**config.mk**
```make
export PLATFORM = asap7
export DESIGN_NAME = regfile_wb_arbiter
export DESIGN_NICKNAME = d
export VERILOG_FILES = /design/src/rtl/rf_pkg.sv /design/src/rtl/rr_arb2.sv /design/src/rtl/regfile_wb_arbiter.sv
export SDC_FILE = /design/constraint.sdc
export NUM_CORES = 1
export LEC_CHECK = 0
export ABC_CLOCK_PERIOD_IN_PS = 470
export BUFFER_PORTS_ARGS = -buffer_cell BUFx2_ASAP7_75t_R
export CAP_MARGIN = 25
export CORE_AREA = 1 1 9.3 11.5
export CORNER = TC
export DETAILED_ROUTE_END_ITERATION = 16
export DIE_AREA = 0 0 10.3 12.5
export PLACE_DENSITY = 0.85
export SYNTH_ARGS = -nofsm -noshare
export SYNTH_HDL_FRONTEND = slang
export SYNTH_HIERARCHICAL = 1
export SYNTH_MINIMUM_KEEP_SIZE = 0
export SYNTH_SLANG_ARGS = --single-unit
```
**constraint.sdc**
```tcl
# times in ps, capacitances in fF
create_clock -name clk -period 470 [get_ports clk]
set_input_delay 94 -clock clk [delete_from_list [all_inputs] [get_ports clk]]
set_output_delay 94 -clock clk [all_outputs]
set_load 1 [all_outputs]
```
**src/rtl/rf_pkg.sv**
```systemverilog
// Shared definitions for the register-file writeback path.
// Provides the register file geometry, the writeback request bundle,
// the arbiter FSM state encoding and the writeback source identifiers.
package rf_pkg;

  localparam int NUM_REGS = 32;
  localparam int ADDR_W   = 5;
  localparam int DATA_W   = 32;

  typedef struct packed {
    logic              valid;
    logic [ADDR_W-1:0] rd;
    logic [DATA_W-1:0] data;
  } wb_req_t;

  typedef enum logic {CLEAR = 1'b0, RUN = 1'b1} wb_state_t;

  // Source index doubles as the bit position in the arbiter req/gnt vectors.
  typedef enum logic {SRC_ALU = 1'b0, SRC_MEM = 1'b1} wb_src_t;

endpackage

```
**src/rtl/rr_arb2.sv**
```systemverilog
// Two-input round-robin arbiter.
// Ports:
//   clk, rst  clock, synchronous active-high reset
//   en        arbitration enabled; no grants and no state change when low
//   req[1:0]  requests, bit index is a wb_src_t value
//   gnt[1:0]  one-hot (or zero) grant, combinational from req/en/rr_last
// rr_last remembers the winner of the last contested cycle and only moves
// when both inputs request, so each side waits at most one cycle.
module rr_arb2
  import rf_pkg::*;
(
  input  logic       clk,
  input  logic       rst,
  input  logic       en,
  input  logic [1:0] req,
  output logic [1:0] gnt
);

  wb_src_t rr_last;

  always_comb begin
    gnt = 2'b00;
    if (en) begin
      if (&req) begin
        if (rr_last == SRC_ALU) gnt[SRC_MEM] = 1'b1;
        else                    gnt[SRC_ALU] = 1'b1;
      end else begin
        gnt = req;
      end
    end
  end

  always_ff @(posedge clk) begin
    if (rst)
      rr_last <= SRC_ALU;
    else if (en && (&req))
      rr_last <= (rr_last == SRC_ALU) ? SRC_MEM : SRC_ALU;
  end

endmodule

```
**src/rtl/regfile_wb_arbiter.sv**
```systemverilog
// Owner of the register file write port.
// After reset an optional sweep zeroes x1..x(NUM_REGS-1); afterwards ALU and
// load writebacks share the port through a round-robin arbiter. The granted
// request is registered onto rf_* one cycle later.
// Ports:
//   clk, rst                       clock, synchronous active-high reset
//   alu_valid/rd/data, alu_ready   ALU writeback handshake
//   mem_valid/rd/data, mem_ready   load writeback handshake
//   rs1, rs2 -> rs1/rs2_pending    RAW hazard query for decode
//   rf_reg_write, rf_rd, rf_write_data   register file write port
//   busy                           clear sweep in progress
module regfile_wb_arbiter
  import rf_pkg::*;
#(
  parameter int NUM_REGS = rf_pkg::NUM_REGS,
  parameter int ADDR_W   = rf_pkg::ADDR_W,
  parameter int DATA_W   = rf_pkg::DATA_W,
  parameter bit CLEAR_EN = 1'b1
) (
  input  logic              clk,
  input  logic              rst,
  input  logic              alu_valid,
  input  logic [ADDR_W-1:0] alu_rd,
  input  logic [DATA_W-1:0] alu_data,
  output logic              alu_ready,
  input  logic              mem_valid,
  input  logic [ADDR_W-1:0] mem_rd,
  input  logic [DATA_W-1:0] mem_data,
  output logic              mem_ready,
  input  logic [ADDR_W-1:0] rs1,
  input  logic [ADDR_W-1:0] rs2,
  output logic              rs1_pending,
  output logic              rs2_pending,
  output logic              rf_reg_write,
  output logic [ADDR_W-1:0] rf_rd,
  output logic [DATA_W-1:0] rf_write_data,
  output logic              busy
);

  localparam logic [ADDR_W-1:0] LAST_IDX = ADDR_W'(NUM_REGS - 1);

  wb_state_t         state;
  logic [ADDR_W-1:0] clr_idx;
  wb_req_t           alu_req, mem_req, sel;
  logic [1:0]        gnt;
  logic              arb_en;

  assign alu_req = '{valid: alu_valid, rd: alu_rd, data: alu_data};
  assign mem_req = '{valid: mem_valid, rd: mem_rd, data: mem_data};

  // Readies stay low while reset is held so nothing is accepted that the
  // reset edge would then discard.
  assign arb_en = (state == RUN) && !rst;

  rr_arb2 u_arb (
    .clk (clk),
    .rst (rst),
    .en  (arb_en),
    .req ({mem_req.valid, alu_req.valid}),
    .gnt (gnt)
  );

  assign alu_ready = gnt[SRC_ALU];
  assign mem_ready = gnt[SRC_MEM];
  assign sel       = gnt[SRC_MEM] ? mem_req : alu_req;
  assign busy      = (state == CLEAR);

  // Outstanding = already on the write port, or still waiting at either source.
  function automatic logic pend(input logic [ADDR_W-1:0] rs);
    return (rs != '0) &&
           ((rf_reg_write && (rf_rd  == rs)) ||
            (alu_valid    && (alu_rd == rs)) ||
            (mem_valid    && (mem_rd == rs)));
  endfunction

  // During the sweep every register is being rewritten, so stall all reads.
  assign rs1_pending = busy || pend(rs1);
  assign rs2_pending = busy || pend(rs2);

  always_ff @(posedge clk) begin
    if (rst) begin
      state         <= CLEAR_EN ? CLEAR : RUN;
      clr_idx       <= ADDR_W'(1);
      rf_reg_write  <= 1'b0;
      rf_rd         <= '0;
      rf_write_data <= '0;
    end else if (state == CLEAR) begin
      rf_reg_write  <= 1'b1;
      rf_rd         <= clr_idx;
      rf_write_data <= '0;
      clr_idx       <= clr_idx + ADDR_W'(1);
      if (clr_idx == LAST_IDX) state <= RUN;
    end else if (|gnt) begin
      // x0 writes are accepted but never reach the file.
      rf_reg_write  <= (sel.rd != '0);
      rf_rd         <= sel.rd;
      rf_write_data <= sel.data;
    end else begin
      rf_reg_write  <= 1'b0;
    end
  end

endmodule
```
* Word level (Yosys, flattened, before mapping) *
Cells that the tools add are included.

word-level totals
  flip-flop bits (word level) = 45
  bits in latches = 0
  RAM bits = 0
  bits in read-only memories = 0
  bits of input ports = 88
  output and inout bits = 43
  word-level logic and storage cells = 50
  memories kept = 0

operators by class
  add/subtract/negate cells = 1
  $mul = 0
  div/mod/pow operators = 0
  magnitude comparators = 0
  equal/unequal tests = 8
  shift operators = 0
  mux-type cells = 11
  bitwise gates (word level) = 1
  reduce and logical (&&, ||, !) cells = 23

operators with widths
  operator               count
  $mux W37               1
  $eq A5 B5 Y1           6
  $reduce_bool A5 Y1     3
  $logic_and A1 B1 Y1    10
  $mux W5                2
  $logic_or A1 B1 Y1     6
  $mux W1                6
  $add A5 B1 Y5 const B  1
  $eq A5 B5 Y1 const B   1
  $mux W2                2
  $reduce_or A2 Y1       2
  $ne A2 B1 Y1 const B   1
  $reduce_and A2 Y1      1
  $logic_not A1 Y1       1
  $not A1 Y1             1

* Longest topological paths before layout *
Gate-level depths: netlist (run 1).

  depth in word-level cells = 7
  gate-level depth with buffers = 11
  mapped depth without buffers = 7

* Modules after synthesis *
The synthesis (run 1) kept the hierarchy.

modules (own cells, without submodules)
  module              times used  cells each  area each (µm²)  sequential area each (µm²)
  regfile_wb_arbiter  1           333         40.095           12.830
  rr_arb2             1           8           0.977            0.292

* Worst setup path before layout (run 1) *
No wires, ideal clock.

  kind = input-to-reg
  start point = input port rst
  end point = register rf_rd[0]
  setup time = 21.2 ps
  arrival = 355.6 ps
  data required time = 448.8 ps
  path slack = 93.2 ps
  stages = 10
  buffers on the path = 4
  path through = BUFx2 NOR2x1 BUFx2 OA211x2 BUFx6f INVx2 BUFx3 OA211x2 OR3x1 AOI21x1

on the way
  word-level cells in the longest chain between the ends = 6

RTL lines
  item                     line                      source
  from (decl)              regfile_wb_arbiter.sv:21  input logic rst,
  $logic_not A1 Y1 (*)     regfile_wb_arbiter.sv:53  assign arb_en = (state == RUN) && !rst;
  $logic_and A1 B1 Y1 (*)  regfile_wb_arbiter.sv:53
  net arb_en               regfile_wb_arbiter.sv:46  logic arb_en;
  $mux W2 (*)              rr_arb2.sv:23             if (en) begin
  net mem_ready            regfile_wb_arbiter.sv:29  output logic mem_ready,
  $mux W37                 regfile_wb_arbiter.sv:65  assign sel = gnt[SRC_MEM] ? mem_req : alu_req;
  $mux W5                  regfile_wb_arbiter.sv:93  end else if (|gnt) begin
  $mux W5                  regfile_wb_arbiter.sv:87  end else if (state == CLEAR) begin
  to (signal assigned)     regfile_wb_arbiter.sv:89  rf_rd <= clr_idx;
  to (signal assigned)     regfile_wb_arbiter.sv:96  rf_rd <= sel.rd;
  to (decl)                regfile_wb_arbiter.sv:35  output logic [ADDR_W-1:0] rf_rd,

Mark *: on every way through the listed nets, which the timed path passes. The rest lies on a longest branch. The select of a mux whose other input is x is not followed.
A chain may end at the register's enable or synchronous reset.

* Worst setup path in the final report (run 1) *
  start point = register state
  end point = output port mem_ready

on the way
  word-level cells in the longest chain between the ends = 2

RTL lines
  item                    line                      source
  from (decl)             regfile_wb_arbiter.sv:42  wb_state_t state;
  from (signal assigned)  regfile_wb_arbiter.sv:82  state <= CLEAR_EN ? CLEAR : RUN;
  $logic_and A1 B1 Y1     regfile_wb_arbiter.sv:53
  $mux W2                 rr_arb2.sv:23
  to (decl)               regfile_wb_arbiter.sv:29

No other way between the ends.

==> impl_metrics.py, run 1 <==
metrics = {
    "power": {
        "switching_share_pct": 25.8,
        "p_comb_share_pct": 16.3,
        "peakVddDrop_uv": 1550,
        "power.leakage_uw": 0.0556,
        "clkPwrFrac_pct": 29.4,
        "powerDensity_nw_per_um2": 4070,
        "switchingPower_uw": 55.1,
        "power.internal_uw": 159,
        "total_power_uw": 214,
        "p_seq_share_pct": 54.3,
    },
    "sta": {
        "skew_ps": 4.87,
        "slew_violations": 0,
        "final-hold-violation-count": 0,
        "setup_violations": 0,
        "max_freq_mhz": 2600,
        "rsz0062_at_grt": "false",
        "fin_crit_ps": 385,
        "fin_tns_setup_ps": 0,
        "min_period_over_period_pct": 81.8,
        "tightest_slew_ps": 89.1,
        "slew_headroom_pct": 72.2,
    },
    "route": {
        "drc": 0,
        "dr.pass1.iters": 3,
        "wire_per_inst_um": 1.75,
        "drtIter0Drc": 80,
        "wl_m2_um": 337,
        "vias": 3439,
        "drt-total-wl_um": 946,
        "ant_nets": 0,
        "m4_length_um": 95,
        "wl_m3_um": 445,
        "vias_per_cell": 6.36,
    },
    "synth": {
        "synth.most_common_cell": "DFFHQNx1",
        "synth_top_area_cell": "DFFHQNx1",
        "ys.flop_type": "DFFHQNx1",
        "netlist_top_cells_count": "45 x DFFHQNx1, 43 x NOR2x1, 40 x INVx1, 39 x OA211x2, 39 x OR3x1",
        "ys_ff_latch": 45,
        "netlist-cell-type-count": 27,
        "netlist_top_cells_area": "DFFHQNx1 32%, OA211x2 11%, NOR2x1 9.2%, OR3x1 8.3%, XNOR2x2 8.2%",
        "synth_nets": 429,
        "yosysWarnings": 33,
        "postSynthAreaPerCell_um2": 0.120,
        "synth_area_um2": 41.1,
        "synth_cells": 341,
        "netlist.area_leader.share_pct": 31.9,
        "synthArstFlopShare_pct": 0,
        "ys_seq_area_share_pct": 31.9,
    },
    "floorplan": {
        "die_w_um": 10.3,
        "die_y_um": 12.5,
        "start_util_pct": 48.5,
        "io_pins": 131,
        "placement_rows": 38,
        "die-area_um2": 129,
        "core-area_um2": 84.8,
    },
    "layout": {
        "num_antenna_cells": 0,
        "areaGrowthSynthToFinish_pct": 27.8,
        "drive_gt1_share_pct": 55.3,
        "nets": 552,
    },
    "clocking": {
        "cts_tree": "done",
        "clk_pin_slew_ps": 43,
        "clk_latency_ps": 57,
        "ctsRootBufferMaster": "BUFx2",
        "cts_buffers": 5,
        "hold_buffers": 0,
        "cts_sinks": 45,
        "cts_buffer_depth": 2,
        "post_cts.repair.setup_buffers": 0,
        "htreeDepth": 2,
        "cts_resized": 0,
    },
    "grt": {
        "grt_usage_pct": 8.91,
        "grt_pass1_wl_um": 1500,
        "grt.busiest_layer": "M2",
        "grt_max_degree": 42,
        "overflow": 0,
        "grtUsagem2_pct": 18.5,
        "grt_pass1_vias": 3375,
        "grt_util_m3_pct": 18.1,
        "use_m4_pct": 3.06,
    },
    "placed_design": {
        "port_buffers": 130,
        "dp_hpwl_um": 750,
        "place_congestion": 0.530,
    },
    "critical_path": {
        "cp_max_fo": 22,
        "endpoint_kind": "output pin",
        "startpoint_type": "register",
        "crit_chain": "BUFx3 > NOR2x1 > OA211x2 > BUFx2",
        "slowest_stage": "OA211x2",
        "worstSetupPathType": "reg -> out",
        "cp.arrival_ps": 291,
        "worstPathRequired_ps": 376,
        "critPathMaxStageDelay_ps": 72,
    },
    "worst_hold_path": {
        "hp-class": "in -> reg",
    },
    "run": {
        "max_cap_violations": 0,
    },
    "run_status": {
        "outcome": "finished clean",
    },
}
registers in the layout, indices dropped and copies added (netlist names):
name and count:
rf_reg_write 1, u_arb/rr_last 1, rf_write_data 32, state 1, clr_idx 5, rf_rd 5
cell type report:
class | count | area [µm²]
Inverter | 42 | 1.92
Fill cell | 482 | 32.3
Tap cell | 76 | 2.22
Clock buffer | 6 | 0.569
Multi-Input combinational cell | 233 | 24.2
Sequential cell | 45 | 13.1
Timing Repair Buffer | 137 | 10.2
Clock inverter | 2 | 0.204
routing by layer:
layer  vias to the layer above  part of all wire (%)
M1                        1380                     -
M2                        1728                    36
M3                         255                    47
M4                          76                    10
M5                           0                   7.1
M6                           0                     0
M7                           -                     0
logic make-up after synthesis:
group / Yosys count / synth area share, %
buffers and inverters: 63 / 9.05
DFF: 45 / 31.9
AOI/OAI and AO/OA: 57 / 15.8
and+or+nand+nor: 148 / 32.3
xor gates and xnor gates: 28 / 11.0
worst paths after layout:
path	startpoint	end	slack, ps	depth (start not counted)
worst max-delay path	state	mem_ready	85	4
worst min-delay path	rst	state	55	2
worst max register to register	state	rf_write_data[24]	121	6
worst min register to register	u_arb/rr_last	u_arb/rr_last	72	2
power groups by stage:
stage / Combinational, µW / Clock, µW / Sequential, µW
5_1_grt: 36.2 / 66.7 / 116
2_1_floorplan: 16.8 / 0 / 121
3_3_place_gp: 34.4 / 0 / 121
3_5_place_dp: 34.7 / 0 / 121
4_1_cts: 34.8 / 63.6 / 116
6_report: 34.8 / 62.9 / 116
placed cells by master (no fill, tap or decap), types with 2 or more instances in the layout:
cell type,count
AND3x1,7
NOR2x1,43
OR5x1,5
AOI21x1,3
BUFx6f,2
AND4x1,5
BUFx2,135
OA21x2,6
INVx5,2
INVx1,40
AO21x1,6
OR3x1,39
OR2x2,2
AND2x2,34
DFFHQNx1,45
XOR2x2,6
XNOR2x2,21
BUFx3,5
OA211x2,39
NAND2x1,11
critical path, delay by kind of cell (launching register included):
family          cells  cell delay, ps
simple gates        1              27
buf+inv             2              72
flops               1              58
compound gates      1              72
through the flow:
| stage | setup slack, ps | cells | cell area (µm²) | hold slack, ps | utilization (%) |
|---|---|---|---|---|---|
| after floorplan | 93.2 | 341 | 41.1 | 68.7 | - |
| after global placement | 86.2 | 533 | 51.7 | 72.0 | 61.0 |
| after CTS | 83.0 | 541 | 52.5 | 53.2 | 61.9 |
| after detailed placement | 80.7 | 533 | 51.7 | 73.2 | 61.0 |
| after global routing | 71.9 | 541 | 52.5 | 50.4 | 61.9 |
| final | 85.4 | 541 | 52.5 | 55.2 | 61.9 |
(Power assumes the default switching activity.)
==> run 2: changes to the inputs <==
--- a/config.mk
+++ b/config.mk
@@ -5,14 +5,14 @@
 export SDC_FILE = /design/constraint.sdc
 export NUM_CORES = 1
 export LEC_CHECK = 0
-export ABC_CLOCK_PERIOD_IN_PS = 470
+export ABC_CLOCK_PERIOD_IN_PS = 350
 export BUFFER_PORTS_ARGS = -buffer_cell BUFx2_ASAP7_75t_R
 export CAP_MARGIN = 25
-export CORE_AREA = 1 1 9.3 11.5
+export CORE_AREA = 1 1 9.7 12
 export CORNER = TC
 export DETAILED_ROUTE_END_ITERATION = 16
-export DIE_AREA = 0 0 10.3 12.5
-export PLACE_DENSITY = 0.85
+export DIE_AREA = 0 0 10.7 13
+export PLACE_DENSITY = 0.82
 export SYNTH_ARGS = -nofsm -noshare
 export SYNTH_HDL_FRONTEND = slang
 export SYNTH_HIERARCHICAL = 1
==> constraint.sdc (replaced) <==
# times in ps, capacitances in fF
create_clock -name clk -period 350 [get_ports clk]
set_input_delay 70 -clock clk [delete_from_list [all_inputs] [get_ports clk]]
set_output_delay 70 -clock clk [all_outputs]
set_load 1 [all_outputs]
==> run 2 against run 1 <==
Setup slack worse by 81 ps. Global-route usage down 0.36 points. Combinational power up 36%. Core utilization down 4.4 points. Cell area up 2.2%. Power up 48%. First-iteration DRC count down 21%. Clock skew down 1.8 ps.
==> impl_metrics.py, run 2 (same netlist as run 1, synthesis figures left out) <==
metrics = {
    "run_status": {
        "outcome": "finished clean",
    },
    "critical_path": {
        "r2r_setup_slack_ps": 66,
        "worstPathRequired_ps": 280,
        "r2r_cells": 7,
        "worstSetupPathType": "reg -> out",
        "worstReg2RegEnd": "rf_rd[1]",
        "crit_start": "rf_rd[4]",
        "r2r_start": "state",
        "cp_max_fo": 3,
        "cp.arrival_ps": 275,
        "startpoint_type": "register",
        "endpoint_kind": "output pin",
    },
    "grt": {
        "grt_max_degree": 38,
        "grt_pass1_wl_um": 1540,
        "overflow": 0,
        "grt_pass1_vias": 3474,
        "grt_usage_pct": 8.55,
    },
    "sta": {
        "max_freq_mhz": 2900,
        "slew_headroom_pct": 72.0,
        "skew_ps": 3.10,
        "slew_violations": 0,
        "fin_tns_setup_ps": 0,
        "timing.hold.ws_ps": 39.9,
        "final-hold-violation-count": 0,
        "fin_crit_ps": 345,
        "rsz0062_at_grt": "true",
        "setup_violations": 0,
        "tightest_slew_ps": 89.6,
        "min_period_over_period_pct": 98.6,
    },
    "layout": {
        "largest_reg_flops": 32,
        "layout_commonest_cell": "BUFx2",
        "areaGrowthSynthToFinish_pct": 30.5,
        "top_regs": "rf_write_data x32, clr_idx x5, rf_rd x5",
        "nFillCells": 531,
        "final_cell_area_um2": 53.6,
        "drive_gt1_share_pct": 55.8,
        "stdcell_count": 551,
        "num_antenna_cells": 0,
        "utilization_pct": 57.5,
        "nets": 558,
        "mostFrequentLayoutCells": "129 x BUFx2, 45 x DFFHQNx1, 43 x NOR2x1",
        "top_register": "rf_write_data",
    },
    "power": {
        "power.leakage_uw": 0.0578,
        "powerDensity_nw_per_um2": 5880,
        "power.internal_uw": 244,
        "switchingPower_uw": 71.2,
        "p_seq_share_pct": 49.5,
        "switching_share_pct": 22.6,
        "peakVddDrop_uv": 3110,
        "clkPwrFrac_pct": 35.5,
        "p_comb_share_pct": 15.0,
    },
    "floorplan": {
        "die_w_um": 10.7,
        "core-area_um2": 93.3,
        "placement_rows": 40,
        "die_y_um": 13,
        "die-area_um2": 139,
        "start_util_pct": 44.0,
        "io_pins": 131,
    },
    "route": {
        "dr.pass1.iters": 5,
        "wire_per_inst_um": 1.79,
        "drt-total-wl_um": 986,
        "wl_m2_um": 336,
        "ant_nets": 0,
        "vias": 3495,
        "m4_length_um": 113,
        "drtIter0Drc": 63,
        "drc": 0,
        "vias_per_cell": 6.34,
        "wl_m3_um": 463,
    },
    "run": {
        "max_cap_violations": 0,
    },
    "placed_design": {
        "dpl_cell_area_um2": 52.2,
        "dp_hpwl_um": 772,
        "port_buffers": 130,
        "place_congestion": 0.533,
        "dp.cells": 540,
    },
    "clocking": {
        "ctsRootBufferMaster": "BUFx4",
        "cts_buffers": 5,
        "cts_buffer_depth": 2,
        "cts_tree": "done",
        "clk_latency_ps": 57,
        "clk_pin_slew_ps": 28,
        "cts_sinks": 45,
        "hold_buffers": 0,
        "htreeDepth": 2,
    },
    "worst_hold_path": {
        "hold_start": "mem_data[3]",
        "hold_depth": 2,
        "whs_endpoint": "rf_write_data[3]",
        "hp-class": "in -> reg",
    },
}
run 2: worst max-delay path, cell delays in order (launching register included):
cell and delay, ps:
DFFHQNx1 66, BUFx3 28, XOR2x2 32, AND5x1 37, AO21x1 19, AO21x1 18, BUFx3 17
run 2: routing by layer:
| metal | track usage, % | share of wire, % |
|---|---|---|
| M7 | 0 | 0 |
| M6 | 0 | 0 |
| M5 | 3.68 | 7.2 |
| M4 | 2.85 | 11 |
| M3 | 17.2 | 47 |
| M2 | 18.1 | 34 |
run 2: worst max-delay path by stage:
stage | slack, ps | to
finish | 5 | rs1_pending
global route | -3 | rs1_pending
CTS | 2 | rs1_pending
detailed placement | 35 | rf_rd[1]
global placement | 39 | rf_rd[3]
floorplan | 2 | rf_rd[0]
run 2: cell type report:
class	instances	area, µm²	share of cell area, %
Multi-Input combinational cell	233	24.2	45.2
Sequential cell	45	13.1	24.5
Timing Repair Buffer	143	10.9	20.3
Tap cell	80	2.33	4.35
Inverter	42	1.92	3.59
Clock buffer	7	1.06	1.99
Clock inverter	1	0.0729	0.136
run 2: what timing repair did:
item	CTS	global route
endpoints found under the setup margin	1	2
cloned	0	0
setup buffers	2	1
resized for setup	0	1
pin swaps	0	4
run 2: power groups by stage:
stage,Clock (µW),Combinational (µW),Sequential (µW)
global placement,0,46.4,163
floorplan,0,22.6,162
CTS,114,47.0,156
global route,119,49.1,156
finish,112,47.3,156
detailed placement,0,46.8,163
run 2: per-stage QoR:
step | power, µW | worst slack, ps
2_1_floorplan | 185 | 2.40
3_3_place_gp | 209 | 39.3
3_5_place_dp | 209 | 35.5
4_1_cts | 317 | 2.12
5_1_grt | 324 | -2.71
6_report | 315 | 4.82
==> run 3: changes to the inputs <==
--- a/config.mk
+++ b/config.mk
@@ -5,14 +5,14 @@
 export SDC_FILE = /design/constraint.sdc
 export NUM_CORES = 1
 export LEC_CHECK = 0
-export ABC_CLOCK_PERIOD_IN_PS = 350
+export ABC_CLOCK_PERIOD_IN_PS = 385
 export BUFFER_PORTS_ARGS = -buffer_cell BUFx2_ASAP7_75t_R
 export CAP_MARGIN = 25
-export CORE_AREA = 1 1 9.7 12
+export CORE_AREA = 1 1 9.3 11.5
 export CORNER = TC
 export DETAILED_ROUTE_END_ITERATION = 16
-export DIE_AREA = 0 0 10.7 13
-export PLACE_DENSITY = 0.82
+export DIE_AREA = 0 0 10.3 12.5
+export PLACE_DENSITY = 0.85
 export SYNTH_ARGS = -nofsm -noshare
 export SYNTH_HDL_FRONTEND = slang
 export SYNTH_HIERARCHICAL = 1
==> constraint.sdc (replaced) <==
# times in ps, capacitances in fF
create_clock -name clk -period 385 [get_ports clk]
set_input_delay 77 -clock clk [delete_from_list [all_inputs] [get_ports clk]]
set_output_delay 77 -clock clk [all_outputs]
set_load 1 [all_outputs]
==> run 3 against run 2 <==
Highest routed layer unchanged. Clock skew rose by 2.0 ps. First-iteration DRC count rose by 84%. Via count fell by 1.1%. Setup slack improved by 14 ps. Core utilization rose by 5.1 points. Global-route usage rose by 0.39 points. Critical endpoint is now rs2_pending.
==> impl_metrics.py, run 3 (same netlist as run 1, synthesis figures left out) <==
metrics = {
    "worst_hold_path": {
        "whs_endpoint": "rf_rd[0]",
        "hold_start": "rst",
        "hp-class": "in -> reg",
        "hold_depth": 2,
    },
    "critical_path": {
        "crit_chain": "XOR2x2 > OA211x2 > AND4x1 > OR3x1 > AO21x1 > BUFx2",
        "r2r_start": "state",
        "r2r_cells": 8,
        "critPathMaxStageDelay_ps": 76,
        "cp_num_buf_inv": 1,
        "cp.depth": 6,
        "startpoint_type": "register",
        "cp.arrival_ps": 289,
        "cp_max_fo": 4,
        "endpoint_kind": "output pin",
        "r2r_setup_slack_ps": 97,
        "slowest_stage": "DFFHQNx1",
        "crit_family": "flip-flops",
        "worstSetupPathType": "reg -> out",
        "worstReg2RegEnd": "rf_reg_write",
        "worstPathRequired_ps": 308,
    },
    "floorplan": {
        "die_y_um": 12.5,
        "die-area_um2": 129,
        "placement_rows": 38,
        "io_pins": 131,
        "die_w_um": 10.3,
        "core-area_um2": 84.8,
        "start_util_pct": 48.5,
    },
    "sta": {
        "rsz0062_at_grt": "false",
        "min_period_over_period_pct": 95.0,
        "fin_tns_setup_ps": 0,
        "max_freq_mhz": 2730,
        "slew_headroom_pct": 77.8,
        "slew_violations": 0,
        "final-hold-violation-count": 0,
        "setup_violations": 0,
        "fin_crit_ps": 366,
        "tightest_slew_ps": 70.9,
        "skew_ps": 5.10,
    },
    "power": {
        "power.internal_uw": 227,
        "switchingPower_uw": 65.0,
        "powerDensity_nw_per_um2": 5500,
        "p_comb_share_pct": 14.6,
        "peakVddDrop_uv": 2560,
        "switching_share_pct": 22.3,
        "power.leakage_uw": 0.0568,
        "p_seq_share_pct": 48.5,
        "clkPwrFrac_pct": 36.9,
    },
    "route": {
        "wl_m3_um": 437,
        "ant_nets": 0,
        "vias": 3458,
        "maxUsedRoutingLayer": "M5",
        "dr.pass1.iters": 3,
        "vias_per_cell": 6.38,
        "m4_length_um": 103,
        "wire_per_inst_um": 1.75,
        "drc": 0,
        "drt-total-wl_um": 946,
        "drtIter0Drc": 116,
        "wl_m2_um": 327,
    },
    "clocking": {
        "cts_sinks": 45,
        "cts_resized": 0,
        "htreeDepth": 2,
        "clk_pin_slew_ps": 43,
        "cts_buffer_depth": 2,
        "hold_buffers": 0,
        "cts_tree": "done",
        "clk_latency_ps": 56,
        "post_cts.repair.setup_buffers": 0,
        "cts_buffers": 5,
        "ctsRootBufferMaster": "BUFx2",
    },
    "run": {
        "max_cap_violations": 0,
    },
    "placed_design": {
        "dp_hpwl_um": 740,
        "port_buffers": 130,
        "place_congestion": 0.519,
        "dp.cells": 534,
    },
    "layout": {
        "nFillCells": 488,
        "mostFrequentLayoutCells": "135 x BUFx2, 45 x DFFHQNx1, 43 x NOR2x1",
        "num_antenna_cells": 0,
        "areaGrowthSynthToFinish_pct": 29.2,
        "stdcell_count": 542,
        "largest_reg_flops": 32,
        "layout_commonest_cell": "BUFx2",
        "top_regs": "rf_write_data x32, clr_idx x5, rf_rd x5",
        "nets": 553,
        "top_register": "rf_write_data",
        "drive_gt1_share_pct": 55.4,
    },
    "grt": {
        "grt_usage_pct": 8.94,
        "overflow": 0,
        "grt_pass1_wl_um": 1510,
        "grt_max_degree": 42,
        "grt_pass1_vias": 3510,
    },
    "run_status": {
        "outcome": "finished clean",
    },
}
run 3: metal layers:
layer  global-route usage [%]  vias up
M5                       4.35        0
M2                       18.9     1728
M1                          -     1381
M7                          0        -
M6                          0        0
M3                       18.0      272
M4                       2.50       77
run 3: stage by stage:
stage / total power (µW) / setup slack (ps) / area, µm² / hold slack (ps) / utilization, %
after floorplan: 168 / 25.2 / 41.1 / 68.7 / -
after global placement: 190 / 46.0 / 51.8 / 72.7 / 61.2
after detailed placement: 190 / 42.2 / 51.8 / 74.4 / 61.2
after CTS: 292 / 18.8 / 53.1 / 39.5 / 62.6
after global routing: 298 / 12.8 / 53.1 / 37.6 / 62.6
final: 292 / 19.3 / 53.1 / 40.1 / 62.6
run 3: worst max path at each step:
stage,start,end,slack (ps)
final,rf_rd[4],rs2_pending,19
after global placement,rst,rf_reg_write,46
after floorplan,rst,rf_rd[0],25
after detailed placement,rst,rf_reg_write,42
after CTS,rf_rd[4],rs2_pending,19
after global routing,rf_rd[4],rs2_pending,13
run 3: final cells by class:
| cell class | count | area (µm²) | area share (%) |
|---|---|---|---|
| Multi-Input combinational cell | 233 | 24.2 | 45.7 |
| Clock buffer | 8 | 1.21 | 2.28 |
| Inverter | 42 | 1.92 | 3.63 |
| Sequential cell | 45 | 13.1 | 24.7 |
| Timing Repair Buffer | 138 | 10.4 | 19.5 |
| Tap cell | 76 | 2.22 | 4.18 |
run 3: power groups by stage:
stage | clock (µW) | sequential (µW) | combinational (µW)
6_report | 108 | 142 | 42.5
5_1_grt | 112 | 142 | 44.1
4_1_cts | 108 | 142 | 42.4
3_5_place_dp | 0 | 148 | 42.3
3_3_place_gp | 0 | 148 | 41.8
2_1_floorplan | 0 | 147 | 20.5
run 3: worst register-to-register path, stage by stage (launching register included):
cell	delay, ps
DFFHQNx1	64
NOR2x1	23
OA211x2	46
BUFx6f	34
AND2x2	35
AO21x1	24
AO21x1	23
OA21x2	17
OA21x2	23
